==> config.mk <==
export PLATFORM = ihp-sg13g2
export DESIGN_NAME = matrix_scan_driver_flat
export DESIGN_NICKNAME = d
export VERILOG_FILES = /design/src/rtl/matrix_scan_driver_if.sv /design/src/rtl/matrix_scan_driver.sv /design/src/flat_wrapper.sv
export SDC_FILE = /design/constraint.sdc
export NUM_CORES = 1
export LEC_CHECK = 0
export BUFFER_PORTS_ARGS = -buffer_cell sg13g2_buf_4
export CAP_MARGIN = 10
export CORE_MARGIN = 18
export CORE_UTILIZATION = 57
export DETAILED_ROUTE_END_ITERATION = 10
export GPL_ROUTABILITY_DRIVEN = 0
export PLACE_DENSITY_LB_ADDON = 0.3
export SLEW_MARGIN = 20
export SYNTH_ARGS = -nofsm -noshare
export SYNTH_HDL_FRONTEND = slang
export SYNTH_SLANG_ARGS = --single-unit
==> constraint.sdc <==
create_clock -name clk -period 1.61 [get_ports clk]
set_input_delay 0.4025 -clock clk [delete_from_list [all_inputs] [get_ports clk]]
set_output_delay 0.4025 -clock clk [all_outputs]
set_load 0.005 [all_outputs]
==> src/rtl/matrix_scan_driver_if.sv <==
// Signal bundle between the matrix scan driver, the game framebuffer and the
// LED matrix pad outputs. The master side is the scan driver.
interface matrix_scan_driver_if;
    logic [3:0]  row_addr;
    logic [15:0] row_data;
    logic        frame_start;
    logic        RCLK;
    logic        RSDI;
    logic        CCLK;
    logic        CSDI;
    logic        LE;
    logic        OEB;

    modport master (
        output row_addr,
        input  row_data,
        output frame_start,
        output RCLK,
        output RSDI,
        output CCLK,
        output CSDI,
        output LE,
        output OEB
    );

    modport slave (
        input  row_addr,
        output row_data,
        input  frame_start,
        input  RCLK,
        input  RSDI,
        input  CCLK,
        input  CSDI,
        input  LE,
        input  OEB
    );
endinterface

==> src/rtl/matrix_scan_driver.sv <==
// Row-scanning driver for a 16x16 LED matrix: fetches a framebuffer row, shifts
// it into the column chain, walks a one-hot token down the row chain, latches, holds.
module matrix_scan_driver #(
    parameter int CLKDIV = 2,
    parameter int HOLD   = 256
) (
    input  logic                 clk,
    input  logic                 reset,
    matrix_scan_driver_if.master bus
);

    localparam int CNT_MAX = (2 * CLKDIV > HOLD) ? 2 * CLKDIV : HOLD;
    localparam int CW      = $clog2(CNT_MAX + 1);

    localparam logic [CW-1:0] SLOT_LAST  = CW'(2 * CLKDIV - 1);
    localparam logic [CW-1:0] HALF_SLOT  = CW'(CLKDIV);
    localparam logic [CW-1:0] LATCH_LAST = CW'(CLKDIV - 1);
    localparam logic [CW-1:0] HOLD_LAST  = CW'(HOLD - 1);

    typedef enum logic [1:0] {
        ST_LOAD,
        ST_SHIFT,
        ST_LATCH,
        ST_DISPLAY
    } state_t;

    state_t        state_q, state_d;
    logic          primed_q, primed_d;
    logic [CW-1:0] cnt_q, cnt_d;
    logic [3:0]    slot_q, slot_d;
    logic [3:0]    row_q, row_d;
    logic [15:0]   col_sr_q, col_sr_d;

    logic          frame_start_q, frame_start_d;
    logic          rclk_q, rclk_d;
    logic          rsdi_q, rsdi_d;
    logic          cclk_q, cclk_d;
    logic          csdi_q, csdi_d;
    logic          le_q, le_d;
    logic          oeb_q, oeb_d;

    logic          shift_next;

    // The reset state is LOAD with all outputs idle; primed_q spends one cycle
    // there so that the real row-0 LOAD cycle shows frame_start.
    always_comb begin
        state_d  = state_q;
        primed_d = primed_q;
        cnt_d    = cnt_q;
        slot_d   = slot_q;
        row_d    = row_q;
        col_sr_d = col_sr_q;

        case (state_q)
            ST_LOAD: begin
                if (!primed_q) begin
                    primed_d = 1'b1;
                end else begin
                    col_sr_d = bus.row_data;
                    cnt_d    = '0;
                    slot_d   = 4'd0;
                    state_d  = ST_SHIFT;
                end
            end

            ST_SHIFT: begin
                if (cnt_q == SLOT_LAST) begin
                    cnt_d    = '0;
                    col_sr_d = {col_sr_q[14:0], 1'b0};
                    if (slot_q == 4'd15) begin
                        slot_d  = 4'd0;
                        state_d = ST_LATCH;
                    end else begin
                        slot_d = slot_q + 4'd1;
                    end
                end else begin
                    cnt_d = cnt_q + 1'b1;
                end
            end

            ST_LATCH: begin
                if (cnt_q == LATCH_LAST) begin
                    cnt_d   = '0;
                    state_d = ST_DISPLAY;
                end else begin
                    cnt_d = cnt_q + 1'b1;
                end
            end

            ST_DISPLAY: begin
                if (cnt_q == HOLD_LAST) begin
                    cnt_d   = '0;
                    row_d   = row_q + 4'd1;
                    state_d = ST_LOAD;
                end else begin
                    cnt_d = cnt_q + 1'b1;
                end
            end

            default: begin
                state_d = ST_LOAD;
            end
        endcase
    end

    // Outputs are decoded from the next-cycle state so every pad is a flop
    // that already shows the correct level during the cycle it belongs to.
    always_comb begin
        shift_next    = (state_d == ST_SHIFT);
        frame_start_d = (state_d == ST_LOAD) && (row_d == 4'd0);
        cclk_d        = shift_next && (cnt_d >= HALF_SLOT);
        csdi_d        = shift_next && col_sr_d[15];
        rclk_d        = cclk_d && (slot_d == 4'd0);
        rsdi_d        = shift_next && (slot_d == 4'd0) && (row_d == 4'd0);
        le_d          = (state_d == ST_LATCH);
        oeb_d         = oeb_q;
        if (state_d == ST_LATCH) begin
            oeb_d = 1'b1;
        end else if (state_d == ST_DISPLAY) begin
            oeb_d = 1'b0;
        end
    end

    always_ff @(posedge clk or posedge reset) begin
        if (reset) begin
            state_q       <= ST_LOAD;
            primed_q      <= 1'b0;
            cnt_q         <= '0;
            slot_q        <= 4'd0;
            row_q         <= 4'd0;
            col_sr_q      <= 16'd0;
            frame_start_q <= 1'b0;
            rclk_q        <= 1'b0;
            rsdi_q        <= 1'b0;
            cclk_q        <= 1'b0;
            csdi_q        <= 1'b0;
            le_q          <= 1'b0;
            oeb_q         <= 1'b1;
        end else begin
            state_q       <= state_d;
            primed_q      <= primed_d;
            cnt_q         <= cnt_d;
            slot_q        <= slot_d;
            row_q         <= row_d;
            col_sr_q      <= col_sr_d;
            frame_start_q <= frame_start_d;
            rclk_q        <= rclk_d;
            rsdi_q        <= rsdi_d;
            cclk_q        <= cclk_d;
            csdi_q        <= csdi_d;
            le_q          <= le_d;
            oeb_q         <= oeb_d;
        end
    end

    assign bus.row_addr    = row_q;
    assign bus.frame_start = frame_start_q;
    assign bus.RCLK        = rclk_q;
    assign bus.RSDI        = rsdi_q;
    assign bus.CCLK        = cclk_q;
    assign bus.CSDI        = csdi_q;
    assign bus.LE          = le_q;
    assign bus.OEB         = oeb_q;

endmodule

==> src/flat_wrapper.sv <==
// flat-port wrapper written by rule: the top's interface ports become plain ports
module matrix_scan_driver_flat 
#(
    parameter int CLKDIV = 2,
    parameter int HOLD   = 256
)
  (clk, reset, bus_row_addr, bus_row_data, bus_frame_start, bus_RCLK, bus_RSDI, bus_CCLK, bus_CSDI, bus_LE, bus_OEB);
  matrix_scan_driver_if bus_i ();
  input  logic clk;
  input  logic reset;
  output wire logic [$bits(bus_i.row_addr)-1:0] bus_row_addr;
  input wire logic [$bits(bus_i.row_data)-1:0] bus_row_data;
  output wire logic [$bits(bus_i.frame_start)-1:0] bus_frame_start;
  output wire logic [$bits(bus_i.RCLK)-1:0] bus_RCLK;
  output wire logic [$bits(bus_i.RSDI)-1:0] bus_RSDI;
  output wire logic [$bits(bus_i.CCLK)-1:0] bus_CCLK;
  output wire logic [$bits(bus_i.CSDI)-1:0] bus_CSDI;
  output wire logic [$bits(bus_i.LE)-1:0] bus_LE;
  output wire logic [$bits(bus_i.OEB)-1:0] bus_OEB;
  assign bus_row_addr = bus_i.row_addr;
  assign bus_i.row_data = bus_row_data;
  assign bus_frame_start = bus_i.frame_start;
  assign bus_RCLK = bus_i.RCLK;
  assign bus_RSDI = bus_i.RSDI;
  assign bus_CCLK = bus_i.CCLK;
  assign bus_CSDI = bus_i.CSDI;
  assign bus_LE = bus_i.LE;
  assign bus_OEB = bus_i.OEB;
  matrix_scan_driver #(.CLKDIV(CLKDIV), .HOLD(HOLD)) u_core (.clk(clk), .reset(reset), .bus(bus_i));
endmodule
==> results.yml, run 1 <==
outcome:
  status: "complete, no violations"
logic_synthesis:
  synth_seq_cells: 43
  synth_top_cell_by_area: "dfrbpq_1"
  avgSynthCellArea_um2: 17.9
  yosys.area.top_type_share_pct: 56.3
  yosysWarnings: 1
  syn_inst: 209
  syn_area_um2: 3740
  synth_cell_types: 30
  syn-num-nets: 227
  synth_seq_area_share_pct: 56.3
  synth_area_leaders: "dfrbpq_1 (56%), nand2_1 (8.3%), a22oi_1 (5.2%)"
setup_path:
  cp.arrival_ns: 1.50
  path_cells: "nand2_1 -> nor4_1 -> mux2_1 -> nor3_1 -> a21oi_1"
  cpLargestDelayFamily: "simple AND/OR/NAND/NOR gates"
  crit_type: "flop to flop"
  max_stage_delay_ns: 0.30
  cp-end-kind: "flop"
  slowest_stage: "nor4_1"
  path_buf_inv: 0
  critPathRequiredTime_ns: 1.71
  cp_max_fo: 8
  cp-start-kind: "flop"
placed_design:
  dp.cells: 249
  io_buffers: 28
  hpwlAfterDp_mm: 4.47
power:
  switchingPower_uw: 255
  power.density_nw_per_um2: 437
  p_int_mw: 1.66
  p_leak_nw: 153
  ir_drop_mv: 2.93
  combPwrFrac_pct: 2.3
  p_seq_share_pct: 74.2
  switching_share_pct: 13.3
  clkPwrFrac_pct: 23.4
drt:
  wire_per_inst_um: 22.3
  wl_metal3_mm: 2.61
  drt_wl_total_mm: 5.88
  wl_metal2_mm: 3.11
  drt_iter0_markers: 88
  drc: 0
  routed.top_layer: "Metal4"
  wl_metal4_um: 155
  vias: 1597
  ant_nets: 0
  firstDrtPassIters: 4
  avgViaCountPerCell: 6.07
timing:
  maxSlewViolCount: 0
  rsz0062_at_grt: "no"
  skew_ns: 0.00588
  period_share_pct: 87.3
  hold_viol: 0
  drv_fanout: 0
  setup_viol: 0
  tightestPinTransition_ns: 0.323
  finalCriticalPeriod_ns: 1.40
  tns_ns: 0
  relSlewSlack_pct: 87.1
  max_freq_mhz: 712
cts:
  post-cts-setup-buffers: 0
  clk_latency_ns: 0.23
  htree_levels: 3
  clock-sinks: 43
  clk_pin_slew_ns: 0.04
  root_buffer: "buf_4"
  cts_resized: 0
  cts_tree: "done"
  cts_buffers: 9
  holdBufCountCts: 0
  cts_buffer_depth: 2
die:
  core_um2: 6400
  num_rows: 21
  dieArea_um2: 13700
  nWellTaps: 0
  ios: 29
  die_w_um: 117
  die_y_um: 117
  start_util_pct: 58.5
final_layout:
  nFillCells: 304
  stdcell_count: 263
  area_growth_pct: 17.0
  insertedDiodeCount: 0
  utilization_pct: 68.4
  drive_above_1_share_pct: 17.5
  final_nets: 278
grt:
  grt_start_max_net_pins: 9
  antenna_found_initial: 0
  overflow: 0
  grt_pass1_vias: 1698
  grt_pass1_wl_mm: 9.86
  grt_use_total_pct: 6.39
min_path:
  worstHoldPathType: "flop to flop"
job:
  maxCapViolCount: 0
path summary, 6_finish.rpt:
kind / depth (start not counted) / to / from / slack (ns)
worst max-delay path: 5 / u_core.bus.CCLK / u_core.cnt_q[0] / 0.21
worst min-delay path: 2 / u_core.col_sr_q[7] / u_core.col_sr_q[7] / 0.29
worst max register to register: 5 / u_core.bus.CCLK / u_core.cnt_q[0] / 0.21
worst min register to register: 2 / u_core.col_sr_q[7] / u_core.col_sr_q[7] / 0.29
max in group asynchronous: 4 / u_core.bus.OEB / reset / 0.71
min in group asynchronous: 2 / u_core.col_sr_q[7] / reset / 0.48
routing by layer:
layer | vias to the layer above | global-route usage [%]
Metal5 | - | 0
Metal4 | 0 | 0
Metal3 | 31 | 9.92
Metal2 | 689 | 16.5
Metal1 | 877 | -
per-stage QoR:
stage	worst slack [ns]	cell area [um^2]	power [mW]	hold slack, ns
after floorplan	0.250	3740	1.45	0.266
after global placement	0.285	4220	1.48	0.277
after detailed placement	0.237	4220	1.48	0.279
after CTS	0.216	4380	1.93	0.292
after global routing	0.0665	4380	1.97	0.314
final	0.205	4380	1.91	0.293
area by class of cell:
| type | count | area, um^2 | share of cell area (%) |
|---|---|---|---|
| multi-input combinational | 146 | 1500 | 34.1 |
| sequential | 43 | 2110 | 48.1 |
| timing repair buffer | 47 | 548 | 12.5 |
| clock inverter | 5 | 27.2 | 0.622 |
| inverter | 13 | 70.8 | 1.62 |
| clock buffer | 9 | 131 | 2.98 |
layout by cell type (no fill, tap or decap):
cell type	synthesis	final
nor2b_1	1	1
buf_1	2	17
or2_1	1	1
a21oi_1	7	7
nand3b_1	3	3
nor2_2	3	3
mux4_1	1	1
inv_1	13	18
nand2b_1	3	3
a22oi_1	18	18
nor3_2	2	2
xor2_1	2	2
o21ai_1	12	12
dfrbpq_1	43	43
and2_1	2	2
nor3_1	2	2
a21o_1	1	1
nand3_1	14	14
buf_4	2	37
nor4_1	5	5
nand4_1	4	4
xnor2_1	5	5
buf_2	3	2
nor2_1	3	3
nand2_1	43	43
and4_1	1	1
mux2_1	5	5
or4_1	3	3
nor4_2	2	2
or3_1	3	3
power groups by stage:
| stage | registers (mW) | clock network (mW) | logic (mW) |
|---|---|---|---|
| after floorplan | 1.44 | 0 | 0.0124 |
| after global placement | 1.44 | 0 | 0.0449 |
| after detailed placement | 1.44 | 0 | 0.0449 |
| after CTS | 1.42 | 0.465 | 0.0449 |
| after global routing | 1.42 | 0.502 | 0.0485 |
| final | 1.42 | 0.448 | 0.0443 |
synthesized netlist by cell type:
cell type	number
nor4_2	2
and2_1	2
a21oi_1	7
nor4_1	5
nand2_1	43
nor2_2	3
buf_4	2
mux2_1	5
a21o_1	1
a22oi_1	18
xor2_1	2
nand3_1	14
nor2_1	3
nand2b_1	3
dfrbpq_1	43
nor3_1	2
nor2b_1	1
and4_1	1
or4_1	3
nor3_2	2
buf_2	3
or2_1	1
inv_1	13
mux4_1	1
nand4_1	4
or3_1	3
buf_1	2
o21ai_1	12
nand3b_1	3
xnor2_1	5
worst register-to-register path, delay by kind of cell (launching register included):
kind	cells	stage delay, ns
flip-flops	1	0.26
AO/OA/AOI/OAI	1	0.10
AND/OR/NAND/NOR	3	0.69
multiplexers	1	0.24
cell families after synthesis:
| logic type | share of synthesized area (%) |
|---|---|
| buffers and inverters | 3.78 |
| AOI/OAI and AO/OA | 10.2 |
| DFF | 56.3 |
| muxes | 3.44 |
| and+or+nand+nor | 23.6 |
| xor gates and xnor gates | 2.71 |
flip-flops by register name, summed over array words and instances (netlist names):
register and count:
u_core.bus.LE 1, u_core.cnt_q 9, u_core.bus.row_addr 4, u_core.state_q 2, u_core.slot_q 4, u_core.col_sr_q 16, u_core.bus.CSDI 1, u_core.bus.CCLK 1
u_core.bus.RSDI 1, u_core.bus.OEB 1, u_core.bus.frame_start 1, u_core.bus.RCLK 1, u_core.primed_q 1
Power figures use the tool's default switching activity.
==> run 2: changes to the inputs <==
==> constraint.sdc (replaced) <==
create_clock -name clk -period 1.5 [get_ports clk]
set_input_delay 0.375 -clock clk [delete_from_list [all_inputs] [get_ports clk]]
set_output_delay 0.375 -clock clk [all_outputs]
set_load 0.005 [all_outputs]
==> run 2 against run 1 <==
Non-clock buffer count is 5 higher. Sequential cell count stayed put. Total power is 7.0% higher. Maximum frequency is 5.7% higher. Critical path depth stayed put. Wire length is 0.49% lower. Critical endpoint unchanged.
==> results.yml, run 2 (same netlist as run 1, synthesis figures left out) <==
setup_path:
  cp.arrival_ns: 1.43
  crit_start: "u_core.cnt_q[1]"
  cp-start-kind: "flop"
  crit_type: "flop to flop"
  cp_max_fo: 6
  critPathRequiredTime_ns: 1.60
  r2r_slack_ns: 0.17
  rr_worst_depth: 5
  r2r-start: "u_core.cnt_q[1]"
  cp-end-kind: "flop"
placed_design:
  placed_area_um2: 4250
  io_buffers: 28
  hpwlAfterDp_mm: 4.49
drt:
  drc: 0
  firstDrtPassIters: 4
  wire_per_inst_um: 21.8
  drt_wl_total_mm: 5.85
  drt_iter0_markers: 102
  avgViaCountPerCell: 6.20
  ant_nets: 0
  vias: 1661
die:
  start_util_pct: 58.5
  die_w_um: 117
  nWellTaps: 0
  ios: 29
  core_um2: 6400
  dieArea_um2: 13700
  die_y_um: 117
  num_rows: 21
timing:
  tightestPinTransition_ns: 0.267
  skew_ns: 0.00519
  relSlewSlack_pct: 89.3
  rsz0062_at_grt: "no"
  whs_ns: 0.290
  period_share_pct: 88.6
  hold_viol: 0
  max_freq_mhz: 752
  tns_ns: 0
  drv_fanout: 0
  maxSlewViolCount: 0
  finalCriticalPeriod_ns: 1.33
  setup_viol: 0
job:
  maxCapViolCount: 0
final_layout:
  fin_area_um2: 4430
  top_register: "u_core.col_sr_q"
  drive_above_1_share_pct: 17.9
  final_nets: 283
  insertedDiodeCount: 0
  largest_reg_flops: 16
  final_cell_mix: "nand2_1 (43), dfrbpq_1 (43), buf_4 (37)"
  area_growth_pct: 18.4
  reg_top3: "u_core.col_sr_q (16), u_core.cnt_q (9)"
grt:
  grt_pass1_vias: 1691
  overflow: 0
  grt_start_max_net_pins: 9
  grt_use_total_pct: 6.35
  grt_pass1_wl_mm: 9.82
  antenna_found_initial: 0
cts:
  post-cts-setup-buffers: 0
  cts_buffer_depth: 2
  clock-sinks: 43
  cts_buffers: 9
  holdBufCountCts: 0
  clk_pin_slew_ns: 0.04
  root_buffer: "buf_4"
  cts_tree: "done"
  clk_latency_ns: 0.22
  cts_resized: 0
  htree_levels: 3
outcome:
  status: "complete, no violations"
power:
  ir_drop_mv: 8.08
  power.density_nw_per_um2: 462
  p_leak_nw: 148
min_path:
  worstHoldPathType: "flop to flop"
  hold_path_depth: 2
  min_from: "u_core.col_sr_q[7]"
[run 2: cell types whose count changed in the layout (fill, tap and decap cells not counted), sizes merged]
cell	delta
buf	+5
[run 2: area by class of cell]
class	count	area [um^2]
Clock buffer	9	131
Clock inverter	5	27.2
Fill cell	318	1970
Inverter	13	70.8
Multi-Input combinational cell	146	1500
Sequential cell	43	2110
Timing Repair Buffer	52	602
[run 2: worst paths after layout]
path | endpoint
setup / recovery | u_core.bus.CCLK
hold / removal | u_core.col_sr_q[7]
setup reg to reg | u_core.bus.CCLK
hold reg to reg | u_core.col_sr_q[7]
max in group asynchronous | u_core.col_sr_q[6]
min in group asynchronous | u_core.col_sr_q[11]
[run 2: routing by layer]
metal / track usage [%] / vias up / routed length, um
Metal3: 10.3 / 31 / 2620
Metal2: 15.8 / 740 / 3110
Metal5: 0 / - / 0
Metal4: 0 / 0 / 118
Metal1: - / 890 / -
[run 2: power by group]
| group | total [mW] | internal, mW | switching (mW) |
|---|---|---|---|
| registers | 1.53 | 1.52 | 0.00225 |
| clock network | 0.472 | 0.230 | 0.242 |
| logic | 0.0497 | 0.0291 | 0.0206 |
[run 2: worst max-delay path, stage by stage (launching register included)]
cell and delay (ns):
dfrbpq_1 0.25, nand2_1 0.21, nor4_1 0.27, mux2_1 0.23
nor3_1 0.15, a21oi_1 0.09
[run 2: metrics by stage]
stage	total power, mW	utilization (%)	cells	setup slack [ns]
after floorplan	1.56	-	209	0.167
after detailed placement	1.59	66.4	251	0.122
after global routing	2.11	69.2	268	0.0258
after global placement	1.59	66.4	251	0.190
final	2.05	69.2	268	0.171
after CTS	2.06	68.9	265	0.105
==> run 3: changes to the inputs <==
--- a/config.mk
+++ b/config.mk
@@ -11,6 +11,7 @@
 export CORE_UTILIZATION = 57
 export DETAILED_ROUTE_END_ITERATION = 10
 export GPL_ROUTABILITY_DRIVEN = 0
+export MAX_ROUTING_LAYER = Metal4
 export PLACE_DENSITY_LB_ADDON = 0.3
 export SLEW_MARGIN = 20
 export SYNTH_ARGS = -nofsm -noshare
==> run 3 against run 2 <==
Hold slack improved by 0.0012 ns. Wire length increased by 0.17%. Via count decreased by 1.0%. Non-clock buffer count unchanged. Clock skew about the same. Cell count unchanged. Critical endpoint unchanged. Largest cell class unchanged.
==> results.yml, run 3 (same netlist as run 1, synthesis figures left out) <==
cts:
  clock-sinks: 43
  holdBufCountCts: 0
  clk_latency_ns: 0.23
  cts_tree: "done"
  cts_buffer_depth: 2
  htree_levels: 3
  cts_resized: 0
  post-cts-setup-buffers: 0
  cts_buffers: 9
  root_buffer: "buf_4"
  clk_pin_slew_ns: 0.04
timing:
  maxSlewViolCount: 0
  rsz0062_at_grt: "no"
  finalCriticalPeriod_ns: 1.34
  relSlewSlack_pct: 88.7
  hold_viol: 0
  skew_ns: 0.00548
  period_share_pct: 89.5
  max_freq_mhz: 745
  tightestPinTransition_ns: 0.284
  setup_viol: 0
  drv_fanout: 0
  tns_ns: 0
die:
  dieArea_um2: 13700
  core_um2: 6400
  num_rows: 21
  nWellTaps: 0
  die_w_um: 117
  die_y_um: 117
  ios: 29
  start_util_pct: 58.5
setup_path:
  slowest_stage: "nor4_1"
  cp.depth: 5
  cp_max_fo: 6
  max_stage_delay_ns: 0.29
  critPathRequiredTime_ns: 1.60
  cp-start-kind: "flop"
  cp-end-kind: "flop"
  rr_worst_depth: 5
  path_cells: "nand2_1 -> nor4_1 -> mux2_1 -> nor3_1 -> a21oi_1"
  cp.arrival_ns: 1.44
  path_buf_inv: 0
  cpLargestDelayFamily: "simple AND/OR/NAND/NOR gates"
  crit_type: "flop to flop"
grt:
  overflow: 0
  grt_use_total_pct: 8.87
  grt_pass1_wl_mm: 9.86
  antenna_found_initial: 0
  grt_pass1_vias: 1713
  grt_start_max_net_pins: 9
final_layout:
  top_register: "u_core.col_sr_q"
  stdcell_count: 268
  area_growth_pct: 18.4
  fin_area_um2: 4430
  final_cell_mix: "nand2_1 (43), dfrbpq_1 (43), buf_4 (37)"
  insertedDiodeCount: 0
  final_nets: 283
  reg_top3: "u_core.col_sr_q (16), u_core.cnt_q (9)"
  drive_above_1_share_pct: 17.9
  largest_reg_flops: 16
placed_design:
  io_buffers: 28
  hpwlAfterDp_mm: 4.49
  dp.cells: 251
  placed_area_um2: 4250
min_path:
  worstHoldPathType: "flop to flop"
  hold_path_depth: 2
drt:
  wire_per_inst_um: 21.9
  avgViaCountPerCell: 6.13
  vias: 1644
  drc: 0
  ant_nets: 0
  drt_iter0_markers: 111
  drt_wl_total_mm: 5.86
  firstDrtPassIters: 4
power:
  ir_drop_mv: 8.21
  power.density_nw_per_um2: 463
  p_leak_nw: 148
outcome:
  status: "complete, no violations"
job:
  maxCapViolCount: 0
## run 3: path summary, 6_finish.rpt
path / slack [ns] / from / end
min in group asynchronous: 0.49 / reset / u_core.col_sr_q[11]
max in group asynchronous: 0.69 / reset / u_core.col_sr_q[4]
min reg2reg: 0.29 / u_core.col_sr_q[1] / u_core.col_sr_q[1]
max: 0.16 / u_core.cnt_q[1] / u_core.bus.CCLK
max reg2reg: 0.16 / u_core.cnt_q[1] / u_core.bus.CCLK
min: 0.29 / u_core.col_sr_q[1] / u_core.col_sr_q[1]
## run 3: stage by stage
stage	hold slack, ns	setup WS [ns]	utilization (%)	total power [mW]
6_report	0.291	0.157	69.2	2.05
5_1_grt	0.286	0.0264	69.2	2.11
4_1_cts	0.293	0.105	68.9	2.06
3_5_place_dp	0.281	0.122	66.4	1.59
3_3_place_gp	0.277	0.190	66.4	1.59
2_1_floorplan	0.266	0.167	-	1.56
## run 3: tightest hold or removal path, stage by stage, from the launching register on
cell      delay, ns
dfrbpq_1       0.18
nand2_1        0.04
nand2_1        0.04
## run 3: final cells by class
| cell class | count | area [um^2] |
|---|---|---|
| clock inverter | 5 | 27.2 |
| fill | 318 | 1970 |
| clock buffer | 9 | 131 |
| inverter | 13 | 70.8 |
| timing repair buffer | 52 | 602 |
| multi-input combinational | 146 | 1500 |
| sequential | 43 | 2110 |
## run 3: routing by layer
layer | wire [um] | vias up | GRT usage (%)
Metal3 | 2580 | 41 | 10.0
Metal4 | 134 | 0 | 0
Metal5 | 0 | - | -
Metal1 | - | 887 | -
Metal2 | 3140 | 716 | 16.2
## run 3: power by group
| group | internal, mW | total (mW) | switching, mW |
|---|---|---|---|
| clock network | 0.230 | 0.478 | 0.247 |
| registers | 1.52 | 1.53 | 0.00223 |
| logic | 0.0291 | 0.0498 | 0.0207 |
| total | 1.78 | 2.05 | 0.270 |
